File: config.mk
export PLATFORM = asap7
export DESIGN_NAME = pipe_hazard_ctrl_flat
export DESIGN_NICKNAME = d
export VERILOG_FILES = /design/src/rtl/pipe_hazard_ctrl_if.sv /design/src/rtl/pipe_hazard_ctrl.sv /design/src/flat_wrapper.sv
export SDC_FILE = /design/constraint.sdc
export NUM_CORES = 1
export LEC_CHECK = 0
export ABC_AREA = 1
export BUFFER_PORTS_ARGS = -buffer_cell BUFx2_ASAP7_75t_R
export CAP_MARGIN = 20
export CORE_MARGIN = 2.5
export CORE_UTILIZATION = 60
export CORNER = BC
export DETAILED_ROUTE_END_ITERATION = 7
export GPL_TIMING_DRIVEN = 0
export PLACE_DENSITY_LB_ADDON = 0.15
export SETUP_SLACK_MARGIN = 30.0
export SYNTH_ARGS = -nofsm -noshare
export SYNTH_HDL_FRONTEND = slang
export SYNTH_SLANG_ARGS = --single-unit
File: constraint.sdc
# times in ps, capacitances in fF
create_clock -name clk -period 360 [get_ports clk]
set_input_delay 18 -clock clk [delete_from_list [all_inputs] [get_ports clk]]
set_output_delay 18 -clock clk [all_outputs]
set_load 3 [all_outputs]
File: src/rtl/pipe_hazard_ctrl_if.sv
// rtl/pipe_hazard_ctrl_if.sv - data-memory handshake between hazard controller and memory
interface pipe_hazard_ctrl_if;
    logic mem_req;
    logic mem_ready;

    modport master (output mem_req, input mem_ready);
    modport slave  (input mem_req, output mem_ready);
endinterface

File: src/rtl/pipe_hazard_ctrl.sv
// rtl/pipe_hazard_ctrl.sv - stall/flush controller for the 5-stage pipeline
// Load-use, taken-branch and multi-cycle memory hazards with timeout and stall counter.
module pipe_hazard_ctrl #(
    parameter int TIMEOUT = 255,
    parameter int CNT_W   = 8
) (
    input  logic                      clk,
    input  logic                      rst_n,
    input  logic [4:0]                RsD,
    input  logic [4:0]                RtD,
    input  logic                      RegWriteE,
    input  logic                      MemtoRegE,
    input  logic [4:0]                WriteRegE,
    input  logic                      MemtoRegM,
    input  logic                      MemWriteM,
    input  logic                      BranchTakenD,
    pipe_hazard_ctrl_if.master        mem,
    output logic                      StallF,
    output logic                      StallD,
    output logic                      StallE,
    output logic                      StallM,
    output logic                      FlushD,
    output logic                      FlushE,
    output logic                      FlushW,
    output logic                      mem_err,
    output logic [31:0]               stall_cycles
);

    typedef enum logic [1:0] {RUN, MEM_WAIT, ERR} state_t;

    localparam logic [CNT_W-1:0] TO_CNT = CNT_W'(TIMEOUT);

    state_t           state;
    logic [CNT_W-1:0] wait_cnt;
    logic             memacc;
    logic             req_int;
    logic             memstall;
    logic             lu;

    always_comb begin
        memacc   = MemtoRegM | MemWriteM;
        req_int  = memacc & (state != ERR);
        memstall = req_int & ~mem.mem_ready;
        lu       = RegWriteE & MemtoRegE & (WriteRegE != 5'd0) &
                   ((WriteRegE == RsD) | (WriteRegE == RtD));
    end

    // Priority chain ERR > memstall > load-use > branch; everything is held low in reset.
    always_comb begin
        mem.mem_req = req_int & rst_n;
        StallF = 1'b0;
        StallD = 1'b0;
        StallE = 1'b0;
        StallM = 1'b0;
        FlushD = 1'b0;
        FlushE = 1'b0;
        FlushW = 1'b0;
        if (rst_n) begin
            if ((state == ERR) || memstall) begin
                StallF = 1'b1;
                StallD = 1'b1;
                StallE = 1'b1;
                StallM = 1'b1;
                FlushW = 1'b1;
            end else if (lu) begin
                StallF = 1'b1;
                StallD = 1'b1;
                FlushE = 1'b1;
            end else if (BranchTakenD) begin
                FlushD = 1'b1;
            end
        end
    end

    // wait_cnt holds the number of wait cycles already spent on the current access,
    // so the first stalled cycle in RUN loads 1 and ERR follows TIMEOUT+1 wait cycles.
    always_ff @(posedge clk or negedge rst_n) begin
        if (!rst_n) begin
            state    <= RUN;
            wait_cnt <= '0;
            mem_err  <= 1'b0;
        end else begin
            case (state)
                RUN: begin
                    if (memstall) begin
                        state    <= MEM_WAIT;
                        wait_cnt <= CNT_W'(1);
                    end else begin
                        wait_cnt <= '0;
                    end
                end
                MEM_WAIT: begin
                    if (mem.mem_ready) begin
                        state    <= RUN;
                        wait_cnt <= '0;
                    end else if (wait_cnt == TO_CNT) begin
                        state   <= ERR;
                        mem_err <= 1'b1;
                    end else begin
                        wait_cnt <= wait_cnt + CNT_W'(1);
                    end
                end
                ERR: begin
                    state   <= ERR;
                    mem_err <= 1'b1;
                end
                default: begin
                    state    <= RUN;
                    wait_cnt <= '0;
                end
            endcase
        end
    end

    always_ff @(posedge clk or negedge rst_n) begin
        if (!rst_n) begin
            stall_cycles <= '0;
        end else if (StallF && (stall_cycles != 32'hFFFF_FFFF)) begin
            stall_cycles <= stall_cycles + 32'd1;
        end
    end

endmodule

File: src/flat_wrapper.sv
// flat-port wrapper written by rule: the top's interface ports become plain ports
module pipe_hazard_ctrl_flat 
#(
    parameter int TIMEOUT = 255,
    parameter int CNT_W   = 8
)
  (clk, rst_n, RsD, RtD, RegWriteE, MemtoRegE, WriteRegE, MemtoRegM, MemWriteM, BranchTakenD, StallF, StallD, StallE, StallM, FlushD, FlushE, FlushW, mem_err, stall_cycles, mem_mem_req, mem_mem_ready);
  pipe_hazard_ctrl_if mem_i ();
  input  logic clk;
  input  logic rst_n;
  input  logic [4:0] RsD;
  input  logic [4:0] RtD;
  input  logic RegWriteE;
  input  logic MemtoRegE;
  input  logic [4:0] WriteRegE;
  input  logic MemtoRegM;
  input  logic MemWriteM;
  input  logic BranchTakenD;
  output logic StallF;
  output logic StallD;
  output logic StallE;
  output logic StallM;
  output logic FlushD;
  output logic FlushE;
  output logic FlushW;
  output logic mem_err;
  output logic [31:0] stall_cycles;
  output wire logic [$bits(mem_i.mem_req)-1:0] mem_mem_req;
  input wire logic [$bits(mem_i.mem_ready)-1:0] mem_mem_ready;
  assign mem_mem_req = mem_i.mem_req;
  assign mem_i.mem_ready = mem_mem_ready;
  pipe_hazard_ctrl #(.TIMEOUT(TIMEOUT), .CNT_W(CNT_W)) u_core (.clk(clk), .rst_n(rst_n), .RsD(RsD), .RtD(RtD), .RegWriteE(RegWriteE), .MemtoRegE(MemtoRegE), .WriteRegE(WriteRegE), .MemtoRegM(MemtoRegM), .MemWriteM(MemWriteM), .BranchTakenD(BranchTakenD), .mem(mem_i), .StallF(StallF), .StallD(StallD), .StallE(StallE), .StallM(StallM), .FlushD(FlushD), .FlushE(FlushE), .FlushW(FlushW), .mem_err(mem_err), .stall_cycles(stall_cycles));
endmodule
==> run metrics <==
total global routing overflow 0; Worst EP required 342 ps; first drt pass iteration count 2; design area 61.18 sq um; setup slack, reg-to-reg 132 ps; HPWL Detailed 891 um; Final Critical Period 243.8 ps; Hold Crit Class in2async; CP endpoint kind output port; asr flop ratio synth 100.0%; RSZ-0062 raised after global routing no; number of global-route vias before repair 3506; FMAX 4101 MHz; Final Cycle Share 67.73%; crit path to StallF; Worst Tran Pin Value 156.6 ps; Layout fillers 489; reg-to-reg endpoint u_core.stall_cycles[24]$_DFFE_PN0P_; DRT iter0 DRCs 93; GRT Util Overall 6.441%; routed length on M2 361 um; final WL 1.080 mm; WP depth 7; CTS tree built; worst-path cell chain INVx1, NAND2x1, OA21x2, AOI21x1, BUFx4f, BUFx2, BUFx2; Rows 33; Final ANT Viol Nets 0; Synth Cell Area 51.83 sq um; M4 wire length 155 um; fin nets 531; Lkg Pwr 32.11 nW; cell taking the most area after synthesis DFFASRHQNx1; Setup Crit Path Kind reg2out; Vias per Instance 6.277; global-route wire length before repair 1.758 mm; Worst setup SP type flop; Die Y 14.29 um; Worst EP arrival 226 ps; share of post-route cells with drive strength above 1 34.77%; largest stage delay on the critical path 48 ps; H-tree depth 2; average size of a mapped cell 0.1316 sq um; post-place instance area 60.19 sq um; Synth area leaders DFFASRHQNx1, NOR2x1, AOI21x1; Hold Vio Cnt, Final 0; final setup violation count 0; Power, Total 384.7 uW; Placer Congestion 0.5755; maxcap violations 0; Peak VDD IR 2440 uV; Final Max Tran Viols 0; Rel. slew slack 51.05%; Worst Setup SP u_core.state[1]$_DFFE_PN0P_; post-CTS sizing 0; most numerous cell in the Yosys netlist NOR2x1; CP bufs+invs 4; die area 204.3 sq um; number of warnings issued by yosys 1; top_reg_cell synth DFFASRHQNx1; clock sinks 43; Core ar. 82.27 sq um; largest net degree at the start of global routing 49; IO Pins 64; M3 wire len 551 um; most frequent CP cell BUFx2; total clock buffers created by CTS 5; DR vias 3609; drt drc 0; Gate Count Post-Synth 394; Layout Skew 6.134 ps; Synth cell types 32; Antenna diodes 0; CTS Buffer Depth 2; Yosys reg bits 43; register area share after synthesis 31.45%; Setup TNS 0 ps; clock root cell BUFx2; r2r startpoint u_core.stall_cycles[0]$_DFFE_PN0P_; outcome finished, final reports clean; Synth-to-Final Area Change 18.03%; Pwr Density 6289 mW/mm^2; Die W 14.29 um; Yosys top cell area share 31.45%; clock transition at the registers of the reported paths 36 ps; Starting Density 63.00%; Avg WL per Cell 1.878 um; synth cell count leaders NOR2x1, INVx1, DFFASRHQNx1, NAND2x1, AOI21x1; Port-buffer cells 63; Critical Path Fanout Max 11; worst reg-to-reg path cell count 9; Max stage delay cell, worst path DFFASRHQNx1; cell family with most CP delay buffers and inverters; Clk Latency, worst-skew pair 43 ps
area by class of cell:
class,count,area (sq um),area share (%)
Timing Repair Buffer,65,4.739,7.745
Multi-Input combinational cell,279,31.29,51.14
Tie cell,43,1.881,3.074
Buffer,13,1.443,2.359
Sequential cell,43,16.30,26.64
Tap cell,66,1.925,3.146
Clock inverter,3,0.4811,0.7865
Inverter,58,2.756,4.504
Clock buffer,5,0.3645,0.5958
worst register-to-register path: stages (launching register included):
cell         delay (ps)
DFFASRHQNx1          56
NOR2x2               22
NAND2x2              20
NOR2x1               16
NAND3x1              26
NOR2x1               20
OAI21x1              14
NOR2x1               15
AND2x2               19
NOR2x1                7
cells by family (layout without fill, tap and decap cells):
family	count (synthesis)	count (layout)	share of synthesized area [%]
AND/OR/NAND/NOR	196	196	40.48
buffers and inverters	71	144	8.101
AO/OA/AOI/OAI	64	64	14.01
flip-flops	43	43	31.45
XOR/XNOR	19	19	5.879
other	1	43	0.08439
per-stage QoR:
step	std cells	setup slack, ps	hold WS (ps)	util, %
after detailed placement	565	121.0	37.61	73.15
after global routing	575	106.8	3.729	74.36
after CTS	575	116.2	4.137	74.36
after floorplan	436	152.0	1.097	-
final	575	116.2	2.278	74.36
after global placement	565	123.7	37.26	73.15
timing repair:
item / in CTS / in global routing
setup buffers: 0 / 0
hold buffers: 2 / 0
endpoints found under the setup margin: 0 / 0
endpoints found under the hold margin: 2 / 0
metal layers:
layer	share of wire, %	GRT usage [%]
M7	0	0
M2	33	13.01
M6	0	0
M5	1.0	0.7719
M3	51	13.51
M4	14	3.810
cell usage in the layout, fill, tap and decap left out, drive strengths merged:
cell / n
OAI21: 17
INV: 60
NOR2: 85
XOR2: 12
AND2: 25
OR4: 2
NOR3: 7
XNOR2: 7
BUF: 83
AND4: 4
AO21: 1
OA211: 1
AND3: 11
NAND2: 45
NAND3: 16
OA21: 12
AOI21: 33
TIEHI: 43
OR5: 1
DFFASRHQN: 43
CKINVDC: 1
sequential cells by signal, summed over array words and instances (netlist names):
register,cells
u_core.wait_cnt,8
u_core.state,2
u_core.mem_err,1
u_core.stall_cycles,32
worst min-delay path by stage:
stage                                          start                                   to  slack (ps)
after global placement    u_core.mem_err$_DFFE_PN0P_           u_core.mem_err$_DFFE_PN0P_          37
after detailed placement  u_core.mem_err$_DFFE_PN0P_           u_core.mem_err$_DFFE_PN0P_          38
after floorplan                                rst_n           u_core.mem_err$_DFFE_PN0P_           1
final                                          rst_n  u_core.stall_cycles[28]$_DFFE_PN0P_           2
after global routing                           rst_n  u_core.stall_cycles[28]$_DFFE_PN0P_           4
after CTS                                      rst_n  u_core.stall_cycles[26]$_DFFE_PN0P_           4
where the power goes:
part           switching, mW  internal [mW]  total, mW
sequential            0.0186          0.128      0.147
combinational         0.0878         0.0567      0.145
clock                 0.0677         0.0256     0.0933
total                  0.174          0.211      0.385
Power figures use the tool's default switching activity.
